$ cat config.mk
export PLATFORM = ihp-sg13g2
export DESIGN_NAME = gps_gen_ctrl
export DESIGN_NICKNAME = d
export VERILOG_FILES = /design/src/rtl/gps_gen_pkg.sv /design/src/rtl/gps_spi_rx.sv /design/src/rtl/gps_gen_ctrl.sv
export SDC_FILE = /design/constraint.sdc
export NUM_CORES = 1
export LEC_CHECK = 0
export BUFFER_PORTS_ARGS = -buffer_cell sg13g2_buf_2
export CAP_MARGIN = 20
export CELL_PAD_IN_SITES_DETAIL_PLACEMENT = 2
export CELL_PAD_IN_SITES_GLOBAL_PLACEMENT = 2
export CORE_ASPECT_RATIO = 0.7
export CORE_MARGIN = 20
export CORE_UTILIZATION = 44
export DETAILED_ROUTE_END_ITERATION = 8
export HOLD_SLACK_MARGIN = 0.1
export PLACE_DENSITY_LB_ADDON = 0.1
export SETUP_SLACK_MARGIN = 0.4
export SYNTH_ARGS = -nofsm -noshare
export SYNTH_HDL_FRONTEND = slang
export SYNTH_SLANG_ARGS = --single-unit
$ cat constraint.sdc
create_clock -name clk_in -period 1.7 [get_ports clk_in]
set_clock_uncertainty 0.2 [all_clocks]
set_input_delay 0.085 -clock clk_in [delete_from_list [all_inputs] [get_ports clk_in]]
set_output_delay 0.085 -clock clk_in [all_outputs]
set_load 0.005 [all_outputs]
$ cat src/rtl/gps_gen_pkg.sv
// gps_gen_pkg: register map, CTRL bit positions, frame length and shared types for gps_gen_ctrl
package gps_gen_pkg;
  localparam logic [7:0] ADDR_CTRL     = 8'h00;
  localparam logic [7:0] ADDR_N_SAT    = 8'h01;
  localparam logic [7:0] ADDR_DOPPLER  = 8'h02;
  localparam logic [7:0] ADDR_SNR      = 8'h03;
  localparam logic [7:0] ADDR_CA_PHASE = 8'h04;
  localparam logic [7:0] ADDR_MSG_LO   = 8'h05;
  localparam logic [7:0] ADDR_MSG_HI   = 8'h06;
  localparam logic [7:0] ADDR_APPLY    = 8'h07;
  localparam logic [7:0] ADDR_STATUS   = 8'h08;
  localparam int CTRL_ENA            = 0;
  localparam int CTRL_NOISE_OFF      = 1;
  localparam int CTRL_SIGNAL_OFF     = 2;
  localparam int CTRL_USE_PRESET     = 3;
  localparam int CTRL_PRESET_SEL     = 4;
  localparam int CTRL_USE_MSG_PRESET = 6;
  localparam int SPI_FRAME_LEN    = 24;
  localparam int CA_PHASE_MAX_DEF = 16367;
  typedef struct packed {
    logic [6:0]  ctrl;
    logic [4:0]  n_sat;
    logic [7:0]  doppler;
    logic [7:0]  snr;
    logic [15:0] ca_phase;
    logic [31:0] msg;
  } regs_t;
endpackage

$ cat src/rtl/gps_spi_rx.sv
// gps_spi_rx: SPI mode-0 frame receiver; GPS_CTRL_READBACK_EN adds the MISO shifter
module gps_spi_rx
  import gps_gen_pkg::*;
(
  input  logic        clk_in,
  input  logic        rst_in_n,
  input  logic        spi_sclk_in,
  input  logic        spi_cs_n_in,
  input  logic        spi_mosi_in,
  output logic        wr_stb,
  output logic [7:0]  addr,
  output logic [15:0] data
`ifdef GPS_CTRL_READBACK_EN
  ,
  output logic        rd_stb,
  input  logic [15:0] rd_data,
  output logic        spi_miso_out
`endif
);
  logic [2:0] sclk_s;
  logic [1:0] cs_s, mosi_s;
  logic [4:0] cnt;
  logic [23:0] sh;
  logic done, rise, cs_n;
  assign rise = sclk_s[1] & ~sclk_s[2];
  assign cs_n = cs_s[1];
  always_ff @(posedge clk_in or negedge rst_in_n)
    if (!rst_in_n) begin
      sclk_s <= '0;
      cs_s   <= 2'b11;
      mosi_s <= '0;
      cnt    <= '0;
      sh     <= '0;
      done   <= 1'b0;
    end else begin
      sclk_s <= {sclk_s[1:0], spi_sclk_in};
      cs_s   <= {cs_s[0], spi_cs_n_in};
      mosi_s <= {mosi_s[0], spi_mosi_in};
      done   <= ~cs_n & rise & (cnt == 5'(SPI_FRAME_LEN - 1));
      if (cs_n)
        cnt <= '0;
      else if (rise && cnt != 5'(SPI_FRAME_LEN)) begin
        cnt <= cnt + 5'd1;
        sh  <= {sh[22:0], mosi_s[1]};
      end
    end
  assign wr_stb = done & ~sh[23];
  // mid-frame the address still sits in the low byte of the shifter
  assign addr = (cnt == 5'(SPI_FRAME_LEN)) ? sh[23:16] : sh[7:0];
  assign data = sh[15:0];
`ifdef GPS_CTRL_READBACK_EN
  logic adone, fall;
  logic [15:0] tx;
  assign fall = ~sclk_s[1] & sclk_s[2];
  assign rd_stb = adone & sh[7];
  assign spi_miso_out = tx[15];
  // the falling edge right after the 8th bit must not shift: the master has not sampled the MSB yet
  always_ff @(posedge clk_in or negedge rst_in_n)
    if (!rst_in_n) begin
      adone <= 1'b0;
      tx    <= '0;
    end else begin
      adone <= ~cs_n & rise & (cnt == 5'd7);
      tx    <= cs_n ? '0 : rd_stb ? rd_data : (fall && cnt > 5'd8) ? {tx[14:0], 1'b0} : tx;
    end
`endif
endmodule

$ cat src/rtl/gps_gen_ctrl.sv
// gps_gen_ctrl: SPI register bank, epoch-aligned apply and nav-bit sequencer; GPS_CTRL_READBACK_EN enables MISO readback
module gps_gen_ctrl
  import gps_gen_pkg::*;
#(
  parameter int EPOCHS_PER_BIT = 20,
  parameter int MSG_LEN        = 32,
  parameter int CA_PHASE_MAX   = CA_PHASE_MAX_DEF
) (
  input  logic        clk_in,
  input  logic        rst_in_n,
  input  logic        spi_sclk_in,
  input  logic        spi_cs_n_in,
  input  logic        spi_mosi_in,
  output logic        spi_miso_out,
  input  logic        epoch_in,
  output logic        ena_out,
  output logic [4:0]  n_sat_out,
  output logic [7:0]  doppler_out,
  output logic [7:0]  snr_out,
  output logic [15:0] ca_phase_out,
  output logic [5:0]  flags_out,
  output logic        msg_out,
  output logic        apply_pending_out
);
  localparam int EW = $clog2(EPOCHS_PER_BIT + 1);
  regs_t sh, act;
  logic wr_stb, pend, apply, bit_end;
  logic [7:0] addr;
  logic [15:0] data;
  logic [4:0] bit_idx, nb;
  logic [EW-1:0] epoch_cnt;
`ifdef GPS_CTRL_READBACK_EN
  logic rd_stb;
  logic [15:0] rd_data;
  gps_spi_rx u_rx (
    .clk_in(clk_in), .rst_in_n(rst_in_n), .spi_sclk_in(spi_sclk_in), .spi_cs_n_in(spi_cs_n_in),
    .spi_mosi_in(spi_mosi_in), .wr_stb(wr_stb), .addr(addr), .data(data),
    .rd_stb(rd_stb), .rd_data(rd_data), .spi_miso_out(spi_miso_out)
  );
  always_comb begin
    rd_data = '0;
    case ({1'b0, addr[6:0]})
      ADDR_CTRL:     rd_data = {9'd0, sh.ctrl};
      ADDR_N_SAT:    rd_data = {11'd0, sh.n_sat};
      ADDR_DOPPLER:  rd_data = {8'd0, sh.doppler};
      ADDR_SNR:      rd_data = {8'd0, sh.snr};
      ADDR_CA_PHASE: rd_data = sh.ca_phase;
      ADDR_MSG_LO:   rd_data = sh.msg[15:0];
      ADDR_MSG_HI:   rd_data = sh.msg[31:16];
      ADDR_STATUS:   rd_data = {15'd0, pend};
      default:       rd_data = '0;
    endcase
  end
`else
  gps_spi_rx u_rx (
    .clk_in(clk_in), .rst_in_n(rst_in_n), .spi_sclk_in(spi_sclk_in), .spi_cs_n_in(spi_cs_n_in),
    .spi_mosi_in(spi_mosi_in), .wr_stb(wr_stb), .addr(addr), .data(data)
  );
  assign spi_miso_out = 1'b0;
`endif
  // pend is set at the end of the commit cycle, so an epoch in that cycle cannot apply
  assign apply   = pend & (~act.ctrl[CTRL_ENA] | epoch_in);
  assign bit_end = epoch_in & act.ctrl[CTRL_ENA] & (epoch_cnt == EW'(EPOCHS_PER_BIT - 1));
  assign nb      = (bit_idx == '0) ? 5'(MSG_LEN - 1) : bit_idx - 5'd1;
  always_ff @(posedge clk_in or negedge rst_in_n)
    if (!rst_in_n) begin
      sh   <= '0;
      pend <= 1'b0;
    end else begin
      pend <= apply ? 1'b0 : pend | (wr_stb && addr == ADDR_APPLY);
      if (wr_stb)
        case (addr)
          ADDR_CTRL:     sh.ctrl     <= data[6:0];
          ADDR_N_SAT:    sh.n_sat    <= data[4:0];
          ADDR_DOPPLER:  sh.doppler  <= data[7:0];
          ADDR_SNR:      sh.snr      <= data[7:0];
          ADDR_CA_PHASE: sh.ca_phase <= (data > 16'(CA_PHASE_MAX)) ? 16'(CA_PHASE_MAX) : data;
          ADDR_MSG_LO:   sh.msg[15:0]  <= data;
          ADDR_MSG_HI:   sh.msg[31:16] <= data;
          default: ;
        endcase
    end
  always_ff @(posedge clk_in or negedge rst_in_n)
    if (!rst_in_n) begin
      act       <= '0;
      bit_idx   <= '0;
      epoch_cnt <= '0;
      msg_out   <= 1'b0;
    end else if (apply) begin
      act       <= sh;
      bit_idx   <= 5'(MSG_LEN - 1);
      epoch_cnt <= '0;
      msg_out   <= sh.msg[MSG_LEN-1];
    end else if (epoch_in && act.ctrl[CTRL_ENA]) begin
      epoch_cnt <= bit_end ? '0 : epoch_cnt + EW'(1);
      if (bit_end) begin
        bit_idx <= nb;
        msg_out <= act.msg[nb];
      end
    end
  assign ena_out           = act.ctrl[CTRL_ENA];
  assign n_sat_out         = act.n_sat;
  assign doppler_out       = act.doppler;
  assign snr_out           = act.snr;
  assign ca_phase_out      = act.ca_phase;
  assign flags_out         = {act.ctrl[CTRL_USE_MSG_PRESET], act.ctrl[CTRL_PRESET_SEL+:2],
                              act.ctrl[CTRL_USE_PRESET], act.ctrl[CTRL_SIGNAL_OFF], act.ctrl[CTRL_NOISE_OFF]};
  assign apply_pending_out = pend;
endmodule

==> metrics.txt, run 1 <==
Crit Path Category=reg2reg; reg2reg path depth=10; # rows=40; IO buf count=49; die area=0.0519 sq mm; initial core utilization=0.457; worst skew pair latency=370 ps; Tcrit/Tclk final=0.936; CP max FO=7; worst r2r dst=sh[74]$_DFFE_PN0P_; DRT Metal2 WL=15900 um; multi-input logic area=0.00500 sq mm; antenna viol nets, final=0; slowest stage delay, CP=190 ps; post-synthesis compound-gate area fraction=0.0287; routed vias/inst=6.42; FF-to-FF Start=u_rx.cnt[4]$_DFFE_PN0P_; max-fanout violation count=1; final WL=29000 um; status=finished, violations left; most common cell after layout, fill and taps aside=dfrbpq_1; post-synthesis xor/xnor area fraction=0.00941; GRT Util Overall=0.0729; synth top area cells=dfrbpq_1 (63%), mux2_1 (20%), buf_1 (3.1%); Worst setup EP type=flip-flop; commonest cells after routing, fill and taps aside=dfrbpq_1 (187), mux2_1 (168), buf_1 (83); layout net count=831; vias in the first global route=6118; Metal3 Routed Length=13000 um; Seq cells post-synth=197; fraction of layout cells with a size suffix above 1=0.227; VDD IR max=20.6 mV; setup slack at placement=-40.8 ps; Critical Path Start Type=flip-flop; I/O Pins=53; H-tree depth=5; count of final setup violators=0; Hold Path Class=reg2reg; yosys warns=1; Endpoint, Worst Hold=act[12]$_DFFE_PN0P_; worst slew pin tran=324 ps; RePlAce Congestion=0.495; wire length on Metal4=133 um; CP Buf/Inv Count=4; via count=5313; Tmin final=1590 ps; RSZ-0062 raised after global routing=yes; Yosys cell types=35; antenna violations before repair=0; Avg WL per Cell=35.1 um; fmax=0.628 GHz; Final HPWL DP=20200 um; Rel. slew slack=0.871; first-pass GRT wire length=44200 um; Iteration-0 DRC Markers=194; Clock Tree Buf Depth=3; Worst Hold Depth=2; post-synthesis mux area share=0.203; register area=0.00967 sq mm; synthesis-to-finish area growth=22.0%; reg-to-reg slack, setup=110 ps; Pwr Total=11.1 mW; n_taps=0; drc violations=0; crit-path cells=nand2_2, nor4_2, buf_4, nand3b_1, a21oi_2, buf_1, buf_1, nand2_2, buf_8, mux2_1; worst endpoint data arrival time=1640 ps; sequential share of the synthesized area=0.626; pwr dens=589 mW/mm^2; Mapped Area=0.0154 sq mm; P_leak=1090 nW; Syn Area/Cell=23.5 sq um; CTS clk-pin slew, worst paths=30 ps; Die H=197 um; slowest CP cell=dfrbpq_2; failing checks=max-fanout violations; Core Region=0.0337 sq mm; Diodes inserted=0; Post-synth top flop=dfrbpq_1; setup ws final=108 ps; Worst Hold Launch=sh[12]$_DFFE_PN0P_; post-synthesis simple-gate area fraction=0.0784; fill cell count=1779; max-cap violation count=0; total CTS buffers=49; Max Slew Vio Count=0; crit-path leading delay family=buffers and inverters; largest net degree at the start of global routing=17; total grt overflow=0; Die W=264 um; main combinational cell family by area after synthesis=multiplexers; Synth top area share=0.626; Worst EP required=1750 ps; CTS tree=built; Synth area leader=dfrbpq_1; Root Driver=buf_8; DRT Pass-1 Iters=4; Clock Sinks=197; final hold viol count=0; Syn Inst Count=656
[flip-flops by register name, indices dropped and copies added (netlist names), 2 cells and up]
| signal | flops |
|---|---|
| sh | 74 |
| u_rx.sh | 24 |
| n_sat_out | 5 |
| ca_phase_out | 14 |
| act | 32 |
| doppler_out | 8 |
| epoch_cnt | 5 |
| u_rx.cnt | 5 |
| flags_out | 6 |
| u_rx.cs_s | 2 |
| u_rx.sclk_s | 3 |
| bit_idx | 5 |
| u_rx.mosi_s | 2 |
| snr_out | 8 |
[Yosys cell counts (2+ instances only)]
| cell type | instances |
|---|---|
| nor2_1 | 12 |
| nand2b_1 | 20 |
| mux2_1 | 168 |
| buf_8 | 6 |
| nand2_2 | 3 |
| buf_1 | 65 |
| or2_1 | 4 |
| xnor2_1 | 7 |
| o21ai_1 | 23 |
| or3_1 | 2 |
| a221oi_1 | 4 |
| nor3_1 | 9 |
| dfrbpq_1 | 197 |
| nor4_1 | 8 |
| nand3_1 | 10 |
| inv_1 | 20 |
| and2_1 | 10 |
| nand3b_1 | 5 |
| xor2_1 | 3 |
| mux4_1 | 2 |
| nand2_1 | 28 |
| a21oi_2 | 2 |
| buf_4 | 3 |
| nand4_1 | 6 |
| a21oi_1 | 9 |
| nor2b_1 | 8 |
| buf_2 | 9 |
| a22oi_1 | 6 |
[worst max path at each step]
stage / from / to / slack, ps / cells past startpoint
finish: u_rx.cnt[4]$_DFFE_PN0P_ / sh[74]$_DFFE_PN0P_ / 110 / 10
global route: u_rx.sh[6]$_DFFE_PN0P_ / sh[74]$_DFFE_PN0P_ / 30 / 9
CTS: u_rx.cnt[4]$_DFFE_PN0P_ / sh[5]$_DFFE_PN0P_ / 140 / 9
detailed placement: u_rx.cnt[3]$_DFFE_PN0P_ / sh[5]$_DFFE_PN0P_ / -40 / 8
global placement: u_rx.cnt[3]$_DFFE_PN0P_ / sh[0]$_DFFE_PN0P_ / 70 / 8
floorplan: u_rx.cnt[4]$_DFFE_PN0P_ / sh[50]$_DFFE_PN0P_ / 300 / 8
[final cells by class]
class	count	area share
tie	3	0.00116
sequential	197	0.514
clock inverter	5	0.00145
clock buffer	49	0.0799
inverter	20	0.00656
multi-input combinational	355	0.265
timing repair buffer	199	0.132
[routing by layer]
layer	track usage	share of wire
Metal5	0	0
Metal4	0.000501	0.0046
Metal3	0.124	0.45
Metal2	0.172	0.55
[power by group]
group,total (mW),switching [mW],internal [mW]
clock,4.21,1.40,2.80
sequential,6.42,0.0605,6.36
combinational,0.461,0.286,0.175
total,11.1,1.75,9.34
[per-stage QoR]
step	std cells	utilization	TNS, ps	hold slack [ps]	cell area [sq um]
after floorplan	658	-	0	-82.8	15500
after global placement	710	0.471	0	-23.3	15900
after detailed placement	710	0.471	-232	-18.6	15900
after CTS	801	0.539	0	108	18200
after global routing	828	0.558	0	115	18800
final	828	0.558	0	103	18800
[tightest hold or removal path, cell delays in order, from the launching register on]
cell and delay (ps):
dfrbpq_1 180, nand2_1 40, o21ai_1 50
[repair_timing]
action,4_1_cts,5_1_grt
hold buffers,13,0
setup buffers,24,27
pin swaps,15,12
resized for setup,63,43
setup endpoints to repair,178,148
endpoints found under the hold margin,64,0
[cells by family after synthesis]
family	Yosys count
flip-flops	197
multiplexers	170
AND/OR/NAND/NOR	131
buffers and inverters	103
AO/OA/AOI/OAI	44
XOR/XNOR	10
other	1
Power figures use the tool's default switching activity.
==> run 2, diff against run 1 <==
--- a/config.mk
+++ b/config.mk
@@ -14,8 +14,9 @@
 export CORE_UTILIZATION = 44
 export DETAILED_ROUTE_END_ITERATION = 8
 export HOLD_SLACK_MARGIN = 0.1
-export PLACE_DENSITY_LB_ADDON = 0.1
+export PLACE_DENSITY = 0.81
 export SETUP_SLACK_MARGIN = 0.4
+export SLEW_MARGIN = 20
 export SYNTH_ARGS = -nofsm -noshare
 export SYNTH_HDL_FRONTEND = slang
 export SYNTH_SLANG_ARGS = --single-unit
==> metrics.txt, run 2 (synthesis results as in run 1) <==
count of final setup violators=0 (unchanged); FF-to-FF Start=u_rx.sh[4]$_DFFE_PN0P_; Setup TNS=0 ps (unchanged); Clock power frac=0.381 (+0.002); die area=0.0519 sq mm (unchanged); Diodes inserted=0 (unchanged); combinational share of power=0.041 (about the same); slowest CP cell=nor4_2; Sw Pwr=1.82 mW (+4.2%); slowest stage delay, CP=250 ps (+60 ps); synthesis-to-finish area growth=20.9%; fmax=0.631 GHz (+0.40%); Crit Path Category=reg2reg; sw frac=0.163 (+0.00568); worst setup path end=sh[10]$_DFFE_PN0P_; total CTS buffers=49 (unchanged); layout net count=826 (-0.60%); crit-path leading delay family=simple AND/OR/NAND/NOR gates; Worst setup EP type=flip-flop; most common cell after layout, fill and taps aside=dfrbpq_1; max-cap violation count=0 (unchanged); reg2reg path depth=7 (-3); CTS tree=built; Clock Tree Buf Depth=3 (unchanged); worst endpoint data arrival time=1640 ps (about the same); post-route cell area=0.0186 sq mm (-0.92%); VDD IR max=15.4 mV (-25%); I/O Pins=53 (unchanged); worst skew pair latency=370 ps (about the same); CP Buf/Inv Count=2 (-2); vias in the first global route=6202 (+1.4%); Int Power=9.33 mW (about the same); Post-Place Cell Area=0.0159 sq mm (about the same); final WL=32400 um (+12%); n_taps=0 (unchanged); Die W=264 um (unchanged); Clock Sinks=197 (unchanged); total grt overflow=0 (unchanged); worst r2r dst=sh[10]$_DFFE_PN0P_; fraction of layout cells with a size suffix above 1=0.236 (+0.00867); DRT Pass-1 Iters=5 (+1); GRT Util Overall=0.0805 (+0.00766); crit path launch=u_rx.sh[4]$_DFFE_PN0P_; crit-path cells=nor4_2, nand3b_1, a21oi_2, buf_2, nand2_2, buf_8, mux2_1; Tcrit/Tclk final=0.932 (-0.00378); Core Region=0.0337 sq mm (unchanged); Die H=197 um (unchanged); routed vias/inst=6.77 (+5.5%); Tmin final=1590 ps (-6.42 ps); max-fanout violation count=1 (unchanged); Top reg by flops=sh; Worst EP required=1750 ps (about the same); Iteration-0 DRC Markers=227 (+17%); first-pass GRT wire length=48100 um (+8.8%); Max Slew Vio Count=0 (unchanged); setup slack at placement=62.2 ps (+103 ps); fill cell count=1782 (+0.17%); Hold Path Class=reg2reg; drc violations=0 (unchanged); initial core utilization=0.457 (unchanged); top flop regs=sh x74, act x32, u_rx.sh x24; IO buf count=49 (unchanged); final hold viol count=0 (unchanged); CTS clk-pin slew, worst paths=30 ps (about the same); antenna viol nets, final=0 (unchanged); reg-to-reg slack, setup=110 ps (about the same); commonest cells after routing, fill and taps aside=dfrbpq_1 (186), mux2_1 (168), buf_1 (75); antenna violations before repair=0 (unchanged); DRT Metal2 WL=18400 um (+16%); Root Driver=buf_8; CP max FO=8 (+1); Rel. slew slack=0.879 (+0.00795); Avg WL per Cell=39.4 um (+12%); status=finished, violations left; P_leak=1090 nW (+0.70%); Critical Path Start Type=flip-flop; Final HPWL DP=20600 um (+2.2%); H-tree depth=5 (unchanged); via count=5574 (+4.9%); failing checks=max-fanout violations; RePlAce Congestion=0.497 (+0.38%); Metal3 Routed Length=13300 um (+2.7%); max FFs per register=74 (unchanged); largest net degree at the start of global routing=17 (unchanged); sequential share of power=0.577 (-0.002); wire length on Metal4=681 um (+410%); CP Depth=7 (-3); RSZ-0062 raised after global routing=yes; # rows=40 (unchanged); setup ws final=115 ps (+6.42 ps); worst slew pin tran=304 ps (-19.9 ps); pwr dens=598 mW/mm^2 (+1.5%)
==> run 2: cell types whose count changed in the layout (fill, tap and decap cells not counted), sizes merged <==
cell         delta
dlygate4sd3     +1
buf             -6
==> run 2: how the worst min path moves through the flow <==
| stage | start | to | slack, ps | depth (start not counted) |
|---|---|---|---|---|
| after floorplan | spi_mosi_in | u_rx.mosi_s[0]$_DFF_PN0_ | -80 | 0 |
| after global placement | spi_mosi_in | u_rx.mosi_s[0]$_DFF_PN0_ | -20 | 1 |
| after detailed placement | spi_mosi_in | u_rx.mosi_s[0]$_DFF_PN0_ | -20 | 1 |
| after CTS | rst_in_n | sh[68]$_DFFE_PN0P_ | 110 | 2 |
| after global routing | sh[22]$_DFFE_PN0P_ | act[22]$_DFFE_PN0P_ | 120 | 1 |
| final | sh[11]$_DFFE_PN0P_ | act[11]$_DFFE_PN0P_ | 110 | 2 |
==> run 2: per-stage QoR <==
step / power (mW) / hold slack, ps / instances / util
2_1_floorplan: 6.69 / -82.8 / 658 / -
3_3_place_gp: 6.86 / -22.2 / 713 / 0.471
3_5_place_dp: 6.88 / -22.6 / 713 / 0.471
4_1_cts: 11.1 / 109 / 804 / 0.537
5_1_grt: 11.4 / 116 / 823 / 0.553
6_report: 11.2 / 108 / 823 / 0.553
==> run 2: worst register-to-register path: cells and delay by family (launching register included) <==
kind	cells	stage delay, ps
flip-flops	1	210
buffers and inverters	2	240
AND/OR/NAND/NOR	3	530
multiplexers	1	140
AO/OA/AOI/OAI	1	140
==> run 2: what timing repair did <==
item,in CTS,in global routing
pin swaps,10,22
setup buffers,23,19
setup endpoints to repair,151,165
gates resized for setup,57,50
hold buffers,14,0
endpoints found under the hold margin,73,0
==> run 2: power by group through the flow <==
stage,clock network (mW),registers (mW),logic [mW]
final,4.25,6.44,0.463
after floorplan,0,6.45,0.241
after detailed placement,0,6.48,0.403
after CTS,4.26,6.43,0.441
after global placement,0,6.47,0.386
after global routing,4.47,6.44,0.506
==> run 2: cell type report <==
cell class	count	area, sq um	share of cell area
Sequential cell	197	9670	0.519
Multi-Input combinational cell	355	5020	0.269
Inverter	20	123	0.00662
Clock buffer	49	1500	0.0807
Tie cell	3	21.8	0.00117
Clock inverter	5	27.2	0.00146
Timing Repair Buffer	194	2280	0.122
==> run 2: metal layers <==
| metal | global-route usage | vias to the layer above | part of all wire |
|---|---|---|---|
| Metal1 | - | 2730 | - |
| Metal3 | 0.126 | 80 | 0.41 |
| Metal2 | 0.203 | 2764 | 0.57 |
| Metal5 | 0 | - | 0 |
| Metal4 | 0.00117 | 0 | 0.021 |
==> run 3, diff against run 2 <==
--- a/config.mk
+++ b/config.mk
@@ -7,14 +7,12 @@
 export LEC_CHECK = 0
 export BUFFER_PORTS_ARGS = -buffer_cell sg13g2_buf_2
 export CAP_MARGIN = 20
-export CELL_PAD_IN_SITES_DETAIL_PLACEMENT = 2
-export CELL_PAD_IN_SITES_GLOBAL_PLACEMENT = 2
 export CORE_ASPECT_RATIO = 0.7
 export CORE_MARGIN = 20
-export CORE_UTILIZATION = 44
+export CORE_UTILIZATION = 49
 export DETAILED_ROUTE_END_ITERATION = 8
 export HOLD_SLACK_MARGIN = 0.1
-export PLACE_DENSITY = 0.81
+export PLACE_DENSITY = 0.69
 export SETUP_SLACK_MARGIN = 0.4
 export SLEW_MARGIN = 20
 export SYNTH_ARGS = -nofsm -noshare
==> metrics.txt, run 3 (synthesis results as in run 1) <==
top flop regs=sh x74, act x32, u_rx.sh x24; Crit Path Category=reg2reg; worst skew pair latency=370 ps (about the same); count of final setup violators=0 (unchanged); Worst setup EP type=flip-flop; Top reg by flops=sh; slowest stage delay, CP=200 ps (-50 ps); Iteration-0 DRC Markers=227 (unchanged); Die H=188 um (-4.2%); failing checks=max-fanout violations; n_taps=0 (unchanged); I/O Pins=53 (unchanged); antenna viol nets, final=0 (unchanged); VDD IR max=10.4 mV (-33%); via count=5307 (-4.8%); crit-path cells=nor4_2, buf_2, nand3b_1, a21oi_2, nand2_2, buf_8, mux2_1; Setup TNS=0 ps (unchanged); commonest cells after routing, fill and taps aside=dfrbpq_1 (187), mux2_1 (168), buf_1 (80); setup slack at placement=51.2 ps (-11.0 ps); Worst EP required=1740 ps (about the same); slowest CP cell=dfrbpq_2; fmax=0.672 GHz (+6.5%); max-fanout violation count=1 (unchanged); final hold viol count=0 (unchanged); Non-Filler Instances=820 (-0.36%); status=finished, violations left; CP Buf/Inv Count=2 (unchanged); largest net degree at the start of global routing=17 (unchanged); RSZ-0062 raised after global routing=yes; Clock Sinks=197 (unchanged); drc violations=0 (unchanged); antenna violations before repair=0 (unchanged); Pwr Total=11.0 mW (-1.1%); total grt overflow=0 (unchanged); worst slew pin tran=272 ps (-32.3 ps); # rows=38 (-5.0%); Avg WL per Cell=31.5 um (-20%); worst endpoint data arrival time=1530 ps (-110 ps); setup ws final=211 ps (+96.4 ps); CP max FO=7 (-1); Tmin final=1490 ps (-96.4 ps); Tcrit/Tclk final=0.876 (-0.0567); Die W=252 um (-4.4%); final WL=25800 um (-20%); initial core utilization=0.507 (+0.0502); synthesis-to-finish area growth=19.0%; P_leak=914 nW (-16%); GRT Util Overall=0.0708 (-0.00967); vias in the first global route=5714 (-7.9%); layout net count=823 (-0.36%); most common cell after layout, fill and taps aside=dfrbpq_1; Max Slew Vio Count=0 (unchanged); Clock Tree Buf Depth=3 (unchanged); IO buf count=49 (unchanged); Hold Path Class=reg2reg; die area=0.0475 sq mm (-8.4%); max-cap violation count=0 (unchanged); Root Driver=buf_8; fraction of layout cells with a size suffix above 1=0.226 (-0.0101); max FFs per register=74 (unchanged); routed vias/inst=6.47 (-4.4%); placed cells=707 (-0.84%); pwr dens=601 mW/mm^2 (+0.48%); CTS tree=built; Diodes inserted=0 (unchanged); total CTS buffers=49 (unchanged); crit-path leading delay family=simple AND/OR/NAND/NOR gates; DRT Pass-1 Iters=4 (-1); first-pass GRT wire length=39700 um (-18%); RePlAce Congestion=0.513 (+3.2%); Core Region=0.0304 sq mm (-9.9%); Critical Path Start Type=flip-flop; Rel. slew slack=0.892 (+0.0129); CTS clk-pin slew, worst paths=30 ps (about the same); Final HPWL DP=17600 um (-14%); H-tree depth=5 (unchanged)
[run 3: timing repair]
action / CTS / global route
hold endpoints to repair: 95 / 0
pin swaps: 17 / 13
setup buffers: 22 / 24
gates resized for setup: 50 / 28
endpoints found under the setup margin: 179 / 156
hold buffers: 13 / 0
[run 3: tightest hold or removal path, cell delays in order, from the launching register on]
cell and delay [ps]:
dfrbpq_1 180, inv_1 30, o21ai_1 60
[run 3: report_power, final]
group	internal (mW)	total [mW]	switching [mW]
Clock	2.80	4.17	1.37
Sequential	6.36	6.43	0.0633
Combinational	0.164	0.436	0.272
Total	9.33	11.0	1.71
[run 3: worst paths after layout]
kind / slack, ps / depth (start not counted) / from / to
worst max-delay path: 210 / 7 / u_rx.cnt[0]$_DFFE_PN0P_ / sh[2]$_DFFE_PN0P_
worst min-delay path: 110 / 2 / act[31]$_DFFE_PN0P_ / act[31]$_DFFE_PN0P_
worst max register to register: 210 / 7 / u_rx.cnt[0]$_DFFE_PN0P_ / sh[2]$_DFFE_PN0P_
worst min register to register: 110 / 2 / act[31]$_DFFE_PN0P_ / act[31]$_DFFE_PN0P_
max in group asynchronous: 570 / 5 / rst_in_n / act[13]$_DFFE_PN0P_
min in group asynchronous: 220 / 3 / rst_in_n / snr_out[4]$_DFFE_PN0P_
[run 3: routing by layer]
| layer | track usage | routed length (um) | vias to the layer above |
|---|---|---|---|
| Metal5 | 0 | 0 | - |
| Metal4 | 0.00101 | 635 | 0 |
| Metal3 | 0.122 | 12300 | 105 |
| Metal2 | 0.165 | 12900 | 2488 |
| Metal1 | - | - | 2714 |
[run 3: final cells by class]
cell class / instances / area [sq um]
flip-flops and latches: 197 / 9670
fillers: 1380 / 12000
clock buffers: 49 / 1500
inverters: 20 / 112
multi-input cells: 355 / 5020
clock inverters: 5 / 27.2
repair buffers: 191 / 2010
tie cells: 3 / 21.8
[run 3: stage by stage]
step | instance area (sq um) | util | hold slack [ps]
2_1_floorplan | 15500 | - | -82.8
3_3_place_gp | 15800 | 0.521 | -23.3
3_5_place_dp | 15800 | 0.521 | -21.5
4_1_cts | 18000 | 0.593 | 107
5_1_grt | 18400 | 0.604 | 119
6_report | 18400 | 0.604 | 107
